The PDK used here is IHP SG13G2 with a modified .lib file: the timing, capacitance and power values were changed, while the .lef, .gds and wire RC files are unchanged. All results below are for the modified .lib, and differ from what the original PDK gives.

File: src/rtl/butterfly_stage.sv
// Radix-2 DIT butterfly, three register stages with AXI-Stream style handshake.
//   y0 = x0 + W*x1, y1 = x0 - W*x1, then arithmetic >> SHIFT.
// Optional feature macro: BUTTERFLY_ROUND_EN (round half-up on both right
// shifts; when undefined both shifts truncate toward minus infinity).
// A frame counter flags any tlast that is not on word FRAME_LEN-1 (sticky).
module butterfly_stage #(
    parameter int WIDTH     = 9,
    parameter int TWIDWIDTH = 16,
    parameter int SHIFT     = 1,
    parameter int FRAME_LEN = 4,
    localparam int OUTW     = WIDTH + 2 - SHIFT
) (
    input  logic                   clk,
    input  logic                   rstn,
    input  logic                   s_axis_tvalid,
    output logic                   s_axis_tready,
    input  logic                   s_axis_tlast,
    input  logic [4*WIDTH-1:0]     data_i,
    input  logic [2*TWIDWIDTH-1:0] twiddle_i,
    output logic                   m_axis_tvalid,
    input  logic                   m_axis_tready,
    output logic                   m_axis_tlast,
    output logic [4*OUTW-1:0]      data_o,
    output logic                   frame_err
);

    localparam int PW = WIDTH + TWIDWIDTH;   // product width
    localparam int TW = PW + 2;              // twiddle sum plus rounding headroom
    localparam int SW = WIDTH + 3;           // x0 +/- t plus rounding headroom
    localparam int CW = $clog2(FRAME_LEN);
    localparam logic [CW-1:0] LAST_CNT = CW'(FRAME_LEN - 1);
`ifdef BUTTERFLY_ROUND_EN
    localparam logic signed [TW-1:0] RND2 = TW'((2 ** (TWIDWIDTH - 1)) / 2);
    localparam logic signed [SW-1:0] RND3 = SW'((2 ** SHIFT) / 2);
`endif

    logic en, accept;
    assign en            = ~m_axis_tvalid | m_axis_tready;
    assign s_axis_tready = rstn & en;
    assign accept        = s_axis_tvalid & s_axis_tready;

    logic signed [WIDTH-1:0]     x0r_in, x0i_in, x1r_in, x1i_in;
    logic signed [TWIDWIDTH-1:0] wr_in, wi_in;
    assign {x0r_in, x0i_in, x1r_in, x1i_in} = data_i;
    assign {wr_in, wi_in}                   = twiddle_i;

    logic                    v1, l1, v2, l2, v3, l3;
    logic signed [WIDTH-1:0] x0r1, x0i1, x0r2, x0i2;
    logic signed [PW-1:0]    pr1, pr2, pi1, pi2;
    logic signed [WIDTH+1:0] tr2, ti2;
    logic signed [OUTW-1:0]  y0r3, y0i3, y1r3, y1i3;
    logic [CW-1:0]           cnt;

    // Stage 1: four partial products, x0 travels alongside
    always_ff @(posedge clk or negedge rstn) begin
        if (!rstn) begin
            v1   <= 1'b0;
            l1   <= 1'b0;
            x0r1 <= '0;
            x0i1 <= '0;
            pr1  <= '0;
            pr2  <= '0;
            pi1  <= '0;
            pi2  <= '0;
        end else if (en) begin
            v1   <= accept;
            l1   <= s_axis_tlast & accept;
            x0r1 <= x0r_in;
            x0i1 <= x0i_in;
            pr1  <= PW'(x1r_in) * PW'(wr_in);
            pr2  <= PW'(x1i_in) * PW'(wi_in);
            pi1  <= PW'(x1r_in) * PW'(wi_in);
            pi2  <= PW'(x1i_in) * PW'(wr_in);
        end
    end

    logic signed [TW-1:0]    tr_sum, ti_sum, tr_sh, ti_sh;
    logic signed [WIDTH+1:0] tr_n, ti_n;
    logic                    fit2;

    // Stage 2 combinational: complex sum, scale the Q1.x twiddle back out
    always_comb begin
        tr_sum = TW'(pr1) - TW'(pr2);
        ti_sum = TW'(pi1) + TW'(pi2);
`ifdef BUTTERFLY_ROUND_EN
        tr_sum = tr_sum + RND2;
        ti_sum = ti_sum + RND2;
`endif
        tr_sh  = tr_sum >>> (TWIDWIDTH - 1);
        ti_sh  = ti_sum >>> (TWIDWIDTH - 1);
        tr_n   = tr_sh[WIDTH+1:0];
        ti_n   = ti_sh[WIDTH+1:0];
        fit2   = (tr_sh == TW'(tr_n)) && (ti_sh == TW'(ti_n));
    end

    // Stage 2 register
    always_ff @(posedge clk or negedge rstn) begin
        if (!rstn) begin
            v2   <= 1'b0;
            l2   <= 1'b0;
            x0r2 <= '0;
            x0i2 <= '0;
            tr2  <= '0;
            ti2  <= '0;
        end else if (en) begin
            v2   <= v1;
            l2   <= l1;
            x0r2 <= x0r1;
            x0i2 <= x0i1;
            tr2  <= tr_n;
            ti2  <= ti_n;
        end
    end

    function automatic logic signed [SW-1:0] scale_out(input logic signed [SW-1:0] v);
`ifdef BUTTERFLY_ROUND_EN
        return (v + RND3) >>> SHIFT;
`else
        return v >>> SHIFT;
`endif
    endfunction

    logic signed [SW-1:0]   s0r, s0i, s1r, s1i, h0r, h0i, h1r, h1i;
    logic signed [OUTW-1:0] y0r_n, y0i_n, y1r_n, y1i_n;
    logic                   fit3;

    // Stage 3 combinational: add/subtract, output scaling
    always_comb begin
        s0r   = SW'(x0r2) + SW'(tr2);
        s0i   = SW'(x0i2) + SW'(ti2);
        s1r   = SW'(x0r2) - SW'(tr2);
        s1i   = SW'(x0i2) - SW'(ti2);
        h0r   = scale_out(s0r);
        h0i   = scale_out(s0i);
        h1r   = scale_out(s1r);
        h1i   = scale_out(s1i);
        y0r_n = h0r[OUTW-1:0];
        y0i_n = h0i[OUTW-1:0];
        y1r_n = h1r[OUTW-1:0];
        y1i_n = h1i[OUTW-1:0];
        fit3  = (s0r[SW-1] == s0r[SW-2]) && (s0i[SW-1] == s0i[SW-2]) &&
                (s1r[SW-1] == s1r[SW-2]) && (s1i[SW-1] == s1i[SW-2]) &&
                (h0r == SW'(y0r_n)) && (h0i == SW'(y0i_n)) &&
                (h1r == SW'(y1r_n)) && (h1i == SW'(y1i_n));
    end

    // Stage 3 register drives the master side directly
    always_ff @(posedge clk or negedge rstn) begin
        if (!rstn) begin
            v3   <= 1'b0;
            l3   <= 1'b0;
            y0r3 <= '0;
            y0i3 <= '0;
            y1r3 <= '0;
            y1i3 <= '0;
        end else if (en) begin
            v3   <= v2;
            l3   <= l2;
            y0r3 <= y0r_n;
            y0i3 <= y0i_n;
            y1r3 <= y1r_n;
            y1i3 <= y1i_n;
        end
    end

    assign m_axis_tvalid = v3;
    assign m_axis_tlast  = l3;
    assign data_o        = {y0r3, y0i3, y1r3, y1i3};

    // Frame position tracking; tlast must land exactly on the last word
    always_ff @(posedge clk or negedge rstn) begin
        if (!rstn) begin
            cnt       <= '0;
            frame_err <= 1'b0;
        end else if (accept) begin
            if (s_axis_tlast != (cnt == LAST_CNT))
                frame_err <= 1'b1;
            cnt <= (s_axis_tlast || cnt == LAST_CNT) ? '0 : cnt + CW'(1);
        end
    end

    // Bounded |W| keeps results inside the kept widths; dropped MSBs are sign copies
    assert property (@(posedge clk) disable iff (!rstn) (v1 && en) |-> fit2);
    assert property (@(posedge clk) disable iff (!rstn) (v2 && en) |-> fit3);

endmodule

File: config.mk
export PLATFORM = ihp-sg13g2
export DESIGN_NAME = butterfly_stage
export DESIGN_NICKNAME = d
export VERILOG_FILES = /design/src/rtl/butterfly_stage.sv
export SDC_FILE = /design/constraint.sdc
export NUM_CORES = 2
export LEC_CHECK = 0
export BUFFER_PORTS_ARGS = -buffer_cell sg13g2_buf_4
export CAP_MARGIN = 25
export CELL_PAD_IN_SITES_DETAIL_PLACEMENT = 0
export CELL_PAD_IN_SITES_GLOBAL_PLACEMENT = 1
export CORE_ASPECT_RATIO = 1.2
export CORE_MARGIN = 20
export CORE_UTILIZATION = 35
export DETAILED_ROUTE_END_ITERATION = 8
export LIB_FILES = /design/modified/sg13g2_stdcell_typ_1p20V_25C.lib
export MAX_ROUTING_LAYER = Metal4
export PLACE_DENSITY = 0.69
export SYNTH_ARGS = -nofsm -noshare
export SYNTH_HDL_FRONTEND = slang
export SYNTH_SLANG_ARGS = --single-unit
File: constraint.sdc
create_clock -name clk -period 3.45 [get_ports clk]
set_clock_uncertainty 0.15 [all_clocks]
set_input_delay 0.5175 -clock clk [delete_from_list [all_inputs] [get_ports clk]]
set_output_delay 0.5175 -clock clk [all_outputs]
set_load 0.01 [all_outputs]
File: ihp-sg13g2_excerpts/config.mk
# Excerpt of ihp-sg13g2/config.mk
# The design's config.mk overrides what is set with ?=.
export DONT_USE_CELLS += \
sg13g2_lgcp_1 \
sg13g2_sighold \
sg13g2_slgcp_1 \
sg13g2_dfrbp_2
export IO_PLACER_V ?= Metal2
export IO_PLACER_H ?= Metal3
export MIN_ROUTING_LAYER    ?= Metal2
export MAX_ROUTING_LAYER    ?= Metal5
File: ihp-sg13g2_excerpts/tech.lef
# Excerpt of ihp-sg13g2/lef/sg13g2_tech.lef
LAYER Metal1
  TYPE ROUTING ;
  DIRECTION HORIZONTAL ;
  PITCH 0.42 ;
  WIDTH 0.16 ;
END Metal1
LAYER Metal2
  TYPE ROUTING ;
  DIRECTION VERTICAL ;
  PITCH 0.48 ;
  WIDTH 0.20 ;
END Metal2
LAYER Metal3
  TYPE ROUTING ;
  DIRECTION HORIZONTAL ;
  PITCH 0.42 ;
  WIDTH 0.20 ;
END Metal3
LAYER Metal4
  TYPE ROUTING ;
  DIRECTION VERTICAL ;
  PITCH 0.48 ;
  WIDTH 0.20 ;
END Metal4
LAYER Metal5
  TYPE ROUTING ;
  DIRECTION HORIZONTAL ;
  PITCH 0.42 ;
  WIDTH 0.20 ;
END Metal5
# Excerpt of ihp-sg13g2/lef/sg13g2_stdcell.lef
SITE CoreSite
  CLASS CORE ;
  SIZE 0.48 BY 3.78 ;
END CoreSite
File: ihp-sg13g2_excerpts/setRC.tcl
# Excerpt of ihp-sg13g2/setRC.tcl
# Resistance in kohm and capacitance in pF, per um of wire. Final timing uses extracted values instead.
set_layer_rc -layer Metal2 -resistance 2.53519E-03 -capacitance 1.69121E-04
set_layer_rc -layer Metal3 -resistance 1.54329E-03 -capacitance 1.82832E-04
set_layer_rc -layer Metal4 -resistance 6.31424E-04 -capacitance 1.66454E-04
set_layer_rc -layer Metal5 -resistance 6.84051E-04 -capacitance 8.57431E-05
set_wire_rc -signal -resistance 2.07259E-03 -capacitance 1.73072E-04
set_wire_rc -clock -resistance 2.48603E-03 -capacitance 1.44812E-04
File: ihp-sg13g2_excerpts/modified/cells.lib
/* modified .lib: these are not the original PDK's values */
/* Excerpt of the modified library that the flow read. Cells: for some kinds of gate, the type with
   the most total area after synthesis. Some cells of the worst setup path after layout are
   included. Delay tables are given for some arcs of that path, cut to the rows and columns near its
   slews and loads. Of an arc's conditions, only those that set its delay on the path are kept.
   Further tables are examples, with their first few index points only. Other cells, attributes and
   tables are omitted. */
/* /design/modified/sg13g2_stdcell_typ_1p20V_25C.lib (modified) */
library (sg13g2_stdcell_typ_1p20V_25C) {
  delay_model : table_lookup;
  capacitive_load_unit (1,pf);
  leakage_power_unit : "1pW";
  time_unit : "1ns";
  voltage_unit : "1V";
  input_threshold_pct_fall : 50;
  input_threshold_pct_rise : 50;
  nom_voltage : 1.2;
  output_threshold_pct_fall : 50;
  output_threshold_pct_rise : 50;
  slew_lower_threshold_pct_fall : 20;
  slew_lower_threshold_pct_rise : 20;
  slew_upper_threshold_pct_fall : 80;
  slew_upper_threshold_pct_rise : 80;
  power_lut_template (POWER_7x7ds1) {
    variable_1 : input_transition_time;
    variable_2 : total_output_net_capacitance;
  }
  lu_table_template (TIMING_DELAY_7x7ds1) {
    variable_1 : input_net_transition;
    variable_2 : total_output_net_capacitance;
  }
  power_lut_template (passive_POWER_7x1ds1) {
    variable_1 : input_transition_time;
  }
  cell (sg13g2_a21oi_1) {
    area : 9.072;
    cell_leakage_power : 104.174;
    pin (Y) {
      direction : "output";
      function : "!((A1*A2)+B1)";
      timing () {
        related_pin : "B1";
        timing_sense : negative_unate;
        timing_type : combinational;
        when : "(A1 * !A2)";
        cell_rise (TIMING_DELAY_7x7ds1) {
          index_1 ("0.0186, 0.0966, 0.174");
          index_2 ("0.001, 0.0234");
          values ( \
            "0.0331888, 0.133412", \
            "0.0536057, 0.159839", \
            "0.0660471, 0.185042" \
          );
        }
      }
    }
    pin (A1) {
      direction : "input";
      capacitance : 0.00352629;
    }
    pin (A2) {
      direction : "input";
      capacitance : 0.0035679;
    }
    pin (B1) {
      direction : "input";
      capacitance : 0.0033676;
    }
  }
  cell (sg13g2_and2_1) {
    area : 9.072;
    cell_leakage_power : 181.645;
    pin (X) {
      direction : "output";
      function : "(A*B)";
    }
    pin (A) {
      direction : "input";
      capacitance : 0.00236458;
    }
    pin (B) {
      direction : "input";
      capacitance : 0.00235859;
    }
  }
  cell (sg13g2_and4_1) {
    area : 14.5152;
    pin (X) {
      direction : "output";
      function : "(A*B*C*D)";
      timing () {
        related_pin : "B";
        timing_sense : positive_unate;
        timing_type : combinational;
        cell_rise (TIMING_DELAY_7x7ds1) {
          index_1 ("0.0966, 0.174");
          index_2 ("0.001, 0.0234");
          values ( \
            "0.114644, 0.175598", \
            "0.131809, 0.19383" \
          );
        }
      }
    }
    pin (A) {
      direction : "input";
      capacitance : 0.00220389;
    }
    pin (B) {
      direction : "input";
      capacitance : 0.00232108;
    }
    pin (C) {
      direction : "input";
      capacitance : 0.00231681;
    }
    pin (D) {
      direction : "input";
      capacitance : 0.00232421;
    }
  }
  cell (sg13g2_buf_1) {
    area : 7.2576;
    cell_leakage_power : 141.206;
    pin (X) {
      direction : "output";
      function : "A";
    }
    pin (A) {
      direction : "input";
      capacitance : 0.00208232;
    }
  }
  cell (sg13g2_buf_4) {
    area : 14.5152;
    pin (X) {
      direction : "output";
      function : "A";
      timing () {
        related_pin : "A";
        timing_sense : positive_unate;
        timing_type : combinational;
        cell_rise (TIMING_DELAY_7x7ds1) {
          index_1 ("0.0186, 0.0966");
          index_2 ("0.001, 0.0936");
          values ( \
            "0.0609419, 0.125966", \
            "0.0968033, 0.162844" \
          );
        }
      }
    }
    pin (A) {
      direction : "input";
      capacitance : 0.00340598;
    }
  }
  cell (sg13g2_dfrbpq_1) {
    area : 48.9888;
    cell_leakage_power : 546.252;
    pin (Q) {
      direction : "output";
      function : "IQ";
      timing () {
        related_pin : "CLK";
        timing_sense : non_unate;
        timing_type : rising_edge;
        cell_rise (TIMING_DELAY_7x7ds1) {
          index_1 ("0.0186, 0.0966, 0.174");
          index_2 ("0.001, 0.0234, 0.039");
          values ( \
            "0.107855, 0.152874, 0.182762", \
            "0.133779, 0.179194, 0.209162", \
            "0.151491, 0.196822, 0.226783" \
          );
        }
      }
    }
    pin (CLK) {
      direction : "input";
      capacitance : 0.00229883;
      internal_power () {
        rise_power (passive_POWER_7x1ds1) {
          index_1 ("0.0186, 0.0966, 0.174");
          values ( \
            "0.0106049, 0.0102341, 0.0102594" \
          );
        }
      }
    }
    pin (D) {
      direction : "input";
      capacitance : 0.00117828;
    }
    pin (RESET_B) {
      direction : "input";
      capacitance : 0.00422193;
    }
    ff (IQ,IQN) {
      clear : "RESET_B'";
      clocked_on : "CLK";
      next_state : "D";
    }
  }
  cell (sg13g2_inv_1) {
    area : 5.4432;
    cell_leakage_power : 65.5233;
    pin (Y) {
      direction : "output";
      function : "!(A)";
      timing () {
        related_pin : "A";
        timing_sense : negative_unate;
        timing_type : combinational;
        cell_rise (TIMING_DELAY_7x7ds1) {
          index_1 ("0.0186, 0.0966, 0.174");
          index_2 ("0.001, 0.0234, 0.039");
          values ( \
            "0.0113106, 0.0466933, 0.0704754", \
            "0.0219084, 0.0700585, 0.0947881", \
            "0.0272026, 0.0885665, 0.11618" \
          );
        }
      }
    }
    pin (A) {
      direction : "input";
      capacitance : 0.00235131;
    }
  }
  cell (sg13g2_mux2_1) {
    area : 18.144;
    cell_leakage_power : 234.022;
    pin (X) {
      direction : "output";
      function : "(!S*A0)+(S*A1)";
      timing () {
        related_pin : "S";
        timing_sense : negative_unate;
        timing_type : combinational;
        when : "(A0 * !A1)";
        cell_fall (TIMING_DELAY_7x7ds1) {
          index_1 ("0.0186, 0.0966");
          index_2 ("0.001, 0.0234");
          values ( \
            "0.135835, 0.20059", \
            "0.168552, 0.233237" \
          );
        }
      }
    }
    pin (A0) {
      direction : "input";
      capacitance : 0.00250249;
    }
    pin (A1) {
      direction : "input";
      capacitance : 0.00259615;
    }
    pin (S) {
      direction : "input";
      capacitance : 0.00454528;
    }
  }
  cell (sg13g2_nand2_1) {
    area : 7.2576;
    cell_leakage_power : 80.4331;
    pin (Y) {
      direction : "output";
      function : "!(A*B)";
      timing () {
        related_pin : "A";
        timing_sense : negative_unate;
        timing_type : combinational;
        cell_rise (TIMING_DELAY_7x7ds1) {
          index_1 ("0.0186, 0.0966");
          index_2 ("0.001, 0.0234");
          values ( \
            "0.0165841, 0.063408", \
            "0.0319051, 0.0945445" \
          );
        }
      }
      internal_power () {
        related_pin : "B";
        rise_power (POWER_7x7ds1) {
          index_1 ("0.0186, 0.0966, 0.174");
          index_2 ("0.001, 0.0234, 0.039");
          values ( \
            "0.00239769, 0.00257904, 0.0025487", \
            "0.00221017, 0.00241171, 0.0024181", \
            "0.00235317, 0.00233591, 0.00238152" \
          );
        }
      }
    }
    pin (A) {
      direction : "input";
      capacitance : 0.0023376;
    }
    pin (B) {
      direction : "input";
      capacitance : 0.00241228;
    }
  }
  cell (sg13g2_nor2_1) {
    area : 7.2576;
    cell_leakage_power : 145.116;
    pin (Y) {
      direction : "output";
      function : "!(A+B)";
    }
    pin (A) {
      direction : "input";
      capacitance : 0.00328393;
    }
    pin (B) {
      direction : "input";
      capacitance : 0.00315258;
    }
  }
  cell (sg13g2_nor3_1) {
    area : 9.072;
    pin (Y) {
      direction : "output";
      function : "!(A+B+C)";
      timing () {
        related_pin : "C";
        timing_sense : negative_unate;
        timing_type : combinational;
        cell_fall (TIMING_DELAY_7x7ds1) {
          index_1 ("0.0186, 0.0966");
          index_2 ("0.001, 0.0234, 0.039");
          values ( \
            "0.015273, 0.0469165, 0.0681677", \
            "0.030351, 0.0764435, 0.0996333" \
          );
        }
      }
    }
    pin (A) {
      direction : "input";
      capacitance : 0.00325186;
    }
    pin (B) {
      direction : "input";
      capacitance : 0.00326404;
    }
    pin (C) {
      direction : "input";
      capacitance : 0.00313066;
    }
  }
  cell (sg13g2_o21ai_1) {
    area : 9.072;
    cell_leakage_power : 146.902;
    pin (Y) {
      direction : "output";
      function : "!((A1+A2)*B1)";
      timing () {
        related_pin : "A1";
        timing_sense : negative_unate;
        timing_type : combinational;
        cell_rise (TIMING_DELAY_7x7ds1) {
          index_1 ("0.0186, 0.0966");
          index_2 ("0.001, 0.0234");
          values ( \
            "0.0367628, 0.122995", \
            "0.0524416, 0.140818" \
          );
        }
      }
    }
    pin (A1) {
      direction : "input";
      capacitance : 0.00273096;
    }
    pin (A2) {
      direction : "input";
      capacitance : 0.00270589;
    }
    pin (B1) {
      direction : "input";
      capacitance : 0.0025998;
    }
  }
  cell (sg13g2_or2_1) {
    area : 9.072;
    cell_leakage_power : 117.193;
    pin (X) {
      direction : "output";
      function : "(A+B)";
      timing () {
        related_pin : "A";
        timing_sense : positive_unate;
        timing_type : combinational;
        cell_rise (TIMING_DELAY_7x7ds1) {
          index_1 ("0.0186, 0.0966, 0.174");
          index_2 ("0.001, 0.0234");
          values ( \
            "0.0383294, 0.0831919", \
            "0.0636007, 0.108819", \
            "0.079898, 0.125708" \
          );
        }
      }
    }
    pin (A) {
      direction : "input";
      capacitance : 0.00283906;
    }
    pin (B) {
      direction : "input";
      capacitance : 0.00264169;
    }
  }
  cell (sg13g2_xnor2_1) {
    area : 14.5152;
    cell_leakage_power : 296.046;
    pin (Y) {
      direction : "output";
      function : "!(A^B)";
      timing () {
        related_pin : "B";
        timing_sense : positive_unate;
        timing_type : combinational;
        when : "A";
        cell_rise (TIMING_DELAY_7x7ds1) {
          index_1 ("0.0186, 0.0966");
          index_2 ("0.001, 0.0234, 0.039");
          values ( \
            "0.060584, 0.120057, 0.158157", \
            "0.0892946, 0.150109, 0.188563" \
          );
        }
      }
      internal_power () {
        related_pin : "B";
        rise_power (POWER_7x7ds1) {
          index_1 ("0.0186, 0.0966, 0.174");
          index_2 ("0.001, 0.0234");
          values ( \
            "0.00962514, 0.00958514", \
            "0.00921714, 0.0094079", \
            "0.00922389, 0.00942476" \
          );
        }
      }
    }
    pin (A) {
      direction : "input";
      capacitance : 0.00449743;
    }
    pin (B) {
      direction : "input";
      capacitance : 0.00407065;
    }
  }
}
The following results are with the modified .lib, not the original.
Word level (Yosys, flattened, before mapping)
Cells that the tools add are included.

Register bits: 207. Bits of input ports: 73. Logic and storage cells: 43.

Add/subtract/negate cells: 7. Multipliers: 4. Equal/unequal tests: 2. Muxes and demuxes: 1. Bitwise logic cells: 5. Reductions and logical operators: 2.

Operators with widths (number): multiplier 9 x 16 -> 25 bit (4); adder 25 x 25 -> 26 bit (1); subtractor 25 x 25 -> 26 bit (1); adder 9 x 11 -> 11 bit (2); subtractor 9 x 11 -> 11 bit (2); bitwise AND 1 bit (3); adder 2 x 1 -> 2 bit, second input constant (1); == test 2 bit, second input constant (1); two-way mux 2 bit (1); AND reduction 2 bit (1); logical OR 1 bit (1); != test 1 bit (1); NOT 1 bit (1); bitwise OR 1 bit (1).

Logic depth before layout (Yosys ltp)
Depth after elaboration: 5. Gate-level depth with buffers: 33.

Worst setup path after synthesis
No wires, ideal clock.

Path kind: input to register. Start point: in twiddle_i[1]. End point: reg pi1[23]. Setup time: 81 ps. Data arrival time: 2750 ps. Required time: 3219 ps. Path slack: 468 ps. Stages: 29. Cells stage by stage: buf_8 -> nand2_1 -> xnor2_1 -> xnor2_1 -> buf_2 -> or2_1 -> buf_2 -> mux2_1 -> a221oi_1 -> xnor2_1 -> xnor2_1 -> or3_1 -> nand4_1 -> buf_4 -> a221oi_1 -> nand4_1 -> a221oi_1 -> nor3_2 -> o21ai_1 -> buf_2 -> a221oi_1 -> or3_1 -> buf_4 -> a221oi_1 -> o21ai_1 -> buf_4 -> a21oi_2 -> xnor2_1 -> mux2_1.

Cells in the longest elaborated chain, start to end: 1.

RTL lines: start, declared (RTL line 19) `input logic [2*TWIDWIDTH-1:0] twiddle_i,`; multiplier 9 x 16 -> 25 bit (RTL line 72) `pi1 <= PW'(x1r_in) * PW'(wi_in);`; end signal, assigned (RTL line 72); end, declared (RTL line 49) `logic signed [PW-1:0] pr1, pr2, pi1, pi2;`.

Every way passes these cells. A chain may end at the register's enable or synchronous reset.

Final worst setup path
Start point: in data_i[13]. End point: reg pr1[23].

Cells in the longest elaborated chain, start to end: 1.

RTL lines: start, declared (RTL line 18) `input logic [4*WIDTH-1:0] data_i,`; multiplier 9 x 16 -> 25 bit (RTL line 70) `pr1 <= PW'(x1r_in) * PW'(wr_in);`; end signal, assigned (RTL line 70); end, declared (RTL line 49).

Every way passes these cells.

Use of the excerpt's cells after synthesis
Cells by type: xnor2_1 (number 847, total area 12294.4 um^2); dfrbpq_1 (number 207, total area 10140.7 um^2); nand2_1 (number 955, total area 6931.0 um^2); o21ai_1 (number 579, total area 5252.7 um^2); nor2_1 (number 496, total area 3599.8 um^2); buf_1 (number 479, total area 3476.4 um^2); a21oi_1 (number 376, total area 3411.1 um^2); and2_1 (number 172, total area 1560.4 um^2); mux2_1 (number 71, total area 1288.2 um^2); or2_1 (number 142, total area 1288.2 um^2); buf_4 (number 69, total area 1001.5 um^2); inv_1 (number 174, total area 947.1 um^2); nor3_1 (number 72, total area 653.2 um^2); and4_1 (number 3, total area 43.5 um^2); other types (23) (number 1114, total area 13747.3 um^2); total (number 5756, total area 65635.5 um^2).

Worst setup path after layout, arc by arc
With extracted wires. A load is pins plus wire; the timer also models wire resistance, so a delay can differ from the table's value at that load.

Path kind: input to register. Input arrival: 0.5175 ns.

Arcs: buf_4 (arc A->X, edge in and out rise->rise, input wire delay 0.0001 ns, input slew 0.0001 ns, fanout 8, output load 0.0386 pF, cell delay 0.0784 ns); buf_1 (arc A->X, edge in and out rise->rise, input wire delay 0.0009 ns, input slew 0.0454 ns, fanout 6, output load 0.0329 pF, cell delay 0.1313 ns); buf_2 (arc A->X, edge in and out rise->rise, input wire delay 0.0012 ns, input slew 0.1201 ns, fanout 8, output load 0.0484 pF, cell delay 0.1496 ns); buf_1 (arc A->X, edge in and out rise->rise, input wire delay 0.0016 ns, input slew 0.0911 ns, fanout 8, output load 0.0352 pF, cell delay 0.1542 ns); buf_1 (arc A->X, edge in and out rise->rise, input wire delay 0.0009 ns, input slew 0.1282 ns, fanout 8, output load 0.0458 pF, cell delay 0.1883 ns); nand2_1 (arc B->Y, edge in and out rise->fall, input wire delay 0.0024 ns, input slew 0.1647 ns, fanout 3, output load 0.0138 pF, cell delay 0.1028 ns); and2_1 (arc A->X, edge in and out fall->fall, input wire delay 0.0001 ns, input slew 0.0757 ns, fanout 1, output load 0.0034 pF, cell delay 0.0636 ns); o21ai_1 (arc A2->Y, edge in and out fall->rise, input wire delay 0.0000 ns, input slew 0.0168 ns, fanout 5, output load 0.0279 pF, cell delay 0.1352 ns); xnor2_1 (arc A->Y, edge in and out rise->rise, input wire delay 0.0004 ns, input slew 0.1641 ns, fanout 1, output load 0.0048 pF, cell delay 0.1194 ns); xnor2_1 (arc B->Y, edge in and out rise->rise, input wire delay 0.0000 ns, input slew 0.0725 ns, fanout 1, output load 0.0054 pF, cell delay 0.0922 ns); xnor2_1 (arc B->Y, edge in and out rise->rise, input wire delay 0.0000 ns, input slew 0.0915 ns, fanout 1, output load 0.0050 pF, cell delay 0.0983 ns); xnor2_1 (arc B->Y, edge in and out rise->fall, input wire delay 0.0000 ns, input slew 0.0714 ns, fanout 5, output load 0.0237 pF, cell delay 0.1448 ns); o21ai_1 (arc A2->Y, edge in and out fall->rise, input wire delay 0.0003 ns, input slew 0.1397 ns, fanout 1, output load 0.0038 pF, cell delay 0.0664 ns); nand2_1 (arc B->Y, edge in and out rise->fall, input wire delay 0.0000 ns, input slew 0.0496 ns, fanout 1, output load 0.0046 pF, cell delay 0.0443 ns); a221oi_1 (arc A2->Y, edge in and out fall->rise, input wire delay 0.0000 ns, input slew 0.0292 ns, fanout 2, output load 0.0141 pF, cell delay 0.1797 ns); nand2_1 (arc A->Y, edge in and out rise->fall, input wire delay 0.0004 ns, input slew 0.1788 ns, fanout 3, output load 0.0135 pF, cell delay 0.1040 ns); nand2_1 (arc A->Y, edge in and out fall->rise, input wire delay 0.0001 ns, input slew 0.0829 ns, fanout 1, output load 0.0056 pF, cell delay 0.0414 ns); xnor2_1 (arc A->Y, edge in and out rise->rise, input wire delay 0.0000 ns, input slew 0.0320 ns, fanout 3, output load 0.0155 pF, cell delay 0.1292 ns); and4_1 (arc B->X, edge in and out rise->rise, input wire delay 0.0003 ns, input slew 0.1358 ns, fanout 2, output load 0.0087 pF, cell delay 0.1443 ns); nor3_1 (arc C->Y, edge in and out rise->fall, input wire delay 0.0001 ns, input slew 0.0435 ns, fanout 1, output load 0.0038 pF, cell delay 0.0245 ns); o21ai_1 (arc A1->Y, edge in and out fall->rise, input wire delay 0.0000 ns, input slew 0.0198 ns, fanout 2, output load 0.0206 pF, cell delay 0.1121 ns); a21oi_1 (arc A2->Y, edge in and out rise->fall, input wire delay 0.0007 ns, input slew 0.1263 ns, fanout 3, output load 0.0138 pF, cell delay 0.1060 ns); a21oi_1 (arc B1->Y, edge in and out fall->rise, input wire delay 0.0001 ns, input slew 0.0782 ns, fanout 1, output load 0.0061 pF, cell delay 0.0728 ns); mux2_1 (arc S->X, edge in and out rise->fall, input wire delay 0.0001 ns, input slew 0.0624 ns, fanout 1, output load 0.0039 pF, cell delay 0.1627 ns); o21ai_1 (arc A2->Y, edge in and out fall->rise, input wire delay 0.0000 ns, input slew 0.0367 ns, fanout 1, output load 0.0018 pF, cell delay 0.0392 ns).

Data arrival time: 3.2120 ns. Required time: 3.4418 ns. Path slack: 0.2298 ns.

The following results are with the modified .lib, not the original.
==> out/summary.txt <==
outcome = completed
Synth Area per Inst = 11.40 um^2
warning count from the yosys run = 1
RSZ-0062 raised after global routing = false
Setup TNS Final = 0 ns
worst hold slack = 0.02884 ns
IO buf count = 116
overall global routing resource usage = 11.32%
synthesized net count = 5829
Critical R2R Launch = pi1[0]$_DFFE_PN0P_
# DRC = 0
number of global-route vias before repair = 34270
Synth cell types = 37
Req. time, crit path = 3.44 ns
I/O pin count = 117
WHS Path Cells = 2
Leakage = 7940 nW
period utilization = 93.34%
setup violators final = 0
Inserted Clock Buffers = 31
Tot Pwr = 0.02155 W
Setup WS post-layout = 0.2298 ns
sequential area share after synthesis = 15.45%
share of cells above drive strength 1 = 4.497%
minimum clock period = 3.220 ns
Cell Area, Synth = 65640 um^2
R2R cell count = 22
PD cells = 324.7 nW/um^2
fmax = 310.5 MHz
Startpoint Class = primary input
CP Capture Type = register
first drt pass iteration count = 5
worst skew pair latency = 0.22 ns
max-fanout violation count = 0
Remaining Overflow, GRT = 0
CTS tree = built
starting density of the core = 35.45%
critical path arrival = 3.21 ns
hold_sp = ti2[8]$_DFFE_PN0P_
CTS H-Tree Depth = 2
Storage cell area = 10140 um^2
Die ar. = 223900 um^2
First DRT Iteration DRCs = 1765
Max-cap violations = 0
Total Wirelength = 146.8 mm
# Taps = 0
fill count = 12565
Pins Over Slew Limit = 0
row cnt = 124
Fin. Hold Viols = 0
Vias = 35206
Detailed Place HPWL = 123.5 mm
commonest non-fill, non-tap cells in the layout = nand2_1 (955), xnor2_1 (847), o21ai_1 (579)
CP peak stage delay = 0.19 ns
r2r endpoint = ti2[9]$_DFFE_PN0P_
DIE HEIGHT = 514.4 um
Max Root-Sink Buffers = 3
Yosys top cell area share = 18.73%
Setup Buffers After CTS = 0
Antenna Cells = 0
drt via density = 6.137
Reg clk slew, reported paths = 0.02 ns
initial antenna violation count = 1
CTS root buf = buf_16
kind of critical path = primary input to register
dominant cell type by area after synthesis = xnor2_1
commonest non-fill, non-tap cell in the layout = nand2_1
cells after synthesis = 5756
Yosys reg bits = 207
CTS sink cnt = 207
die width = 435.3 um
Reg2Reg Setup Slack = 1.15 ns
pre-CTS setup slack = -0.03732 ns
top_reg_cell synth = dfrbpq_1
Worst IR Drop VDD = 14.75 mV
hold endpoint = ti2[8]$_DFFE_PN0P_
pin count of the biggest net entering global routing = 9
ranking of synthesized cells by area = xnor2_1 (19%), dfrbpq_1 (15%), nand2_1 (11%), o21ai_1 (8.0%), xor2_1 (5.6%)
relative slew slack = 79.54%
Worst Max-Slew Pin Slew = 0.5130 ns
average wire per standard cell = 25.59 um
antenna-violating nets left = 0
crit-path max FO = 8
wire length of the first global-routing pass = 223.0 mm
hold crit path type = register to register
area grow syn2layout = 1.106%
critical path's slowest cell = buf_1
multi-input logic area = 47940 um^2
cell mode on critical path = xnor2_1
fin nets = 5809
GP Congestion = 0.6357
core region area = 185200 um^2
[logic make-up (layout without fill, tap and decap cells)]
family	after synthesis	in the layout	share of synthesized area, %
buffers and inverters	861	842	11.52
muxes	71	71	1.963
DFF	207	207	15.45
and+or+nand+nor	2276	2276	28.07
xor gates and xnor gates	1098	1098	24.28
AOI/OAI and AO/OA	1243	1243	18.71
[report_power, final]
group | switching [W] | total, W | internal (W)
clock | 0.000721 | 0.00196 | 0.00123
combinational | 0.00708 | 0.0143 | 0.00718
sequential | 0.000598 | 0.00533 | 0.00473
total | 0.00840 | 0.0215 | 0.0131
[worst max-delay path, delay by kind of cell]
kind	cells	cell delay (ns)
buffers and inverters	5	0.70
AOI/OAI and AO/OA	7	0.72
muxes	1	0.16
and+or+nand+nor	7	0.50
xor gates and xnor gates	5	0.58
[metrics by stage]
stage / util, % / cells / instance area [um^2]
after floorplan: - / 5756 / 65640
after global placement: 35.03 / 5703 / 64850
after detailed placement: 35.03 / 5703 / 64850
after CTS: 35.84 / 5737 / 66360
after global routing: 35.84 / 5737 / 66370
final: 35.84 / 5737 / 66370
[final cells by class]
| cell class | count | area share, % |
|---|---|---|
| Clock buffer | 34 | 2.269 |
| Inverter | 174 | 1.427 |
| Multi-Input combinational cell | 4688 | 72.23 |
| Sequential cell | 207 | 15.28 |
| Timing Repair Buffer | 634 | 8.790 |
[what timing repair did]
item,CTS,global route
resized for setup,0,2
hold buffers,0,0
endpoints found under the setup margin,0,3
[synth_stat cells (142+ instances only)]
library cell,count
nand2b_1,155
a21oi_1,376
nand2_1,955
inv_1,174
o21ai_1,579
nor2_1,496
or2_1,142
xnor2_1,847
buf_1,479
xor2_1,251
dfrbpq_1,207
and2_1,172
[per-layer routing]
| metal | part of all wire, % | global-route usage, % | wire (um) |
|---|---|---|---|
| Metal5 | 0 | - | 0 |
| Metal4 | 3.9 | 0.2359 | 5662 |
| Metal3 | 43 | 13.04 | 63180 |
| Metal2 | 53 | 20.27 | 77950 |
[sequential cells by signal (all words and copies together) (netlist names), 2 cells and up]
name  cells
y0r3     10
y0i3     10
x0r1      9
pi2      25
y1i3     10
cnt       2
x0r2      9
pi1      25
tr2      11
ti2      11
pr1      25
pr2      25
y1r3     10
x0i2      9
x0i1      9
[worst max-delay path by stage]
stage,startpoint,to,slack [ns],depth (start not counted)
floorplan,twiddle_i[1],pi1[23]$_DFFE_PN0P_,0.47,29
global placement,data_i[14],pr1[23]$_DFFE_PN0P_,0.01,25
finish,data_i[13],pr1[23]$_DFFE_PN0P_,0.23,25
global route,twiddle_i[1],pr2[23]$_DFFE_PN0P_,0.004,25
detailed placement,data_i[14],pr1[23]$_DFFE_PN0P_,-0.04,25
CTS,data_i[14],pr1[23]$_DFFE_PN0P_,0.24,25
No activity file was read; power rests on OpenSTA's default activity.
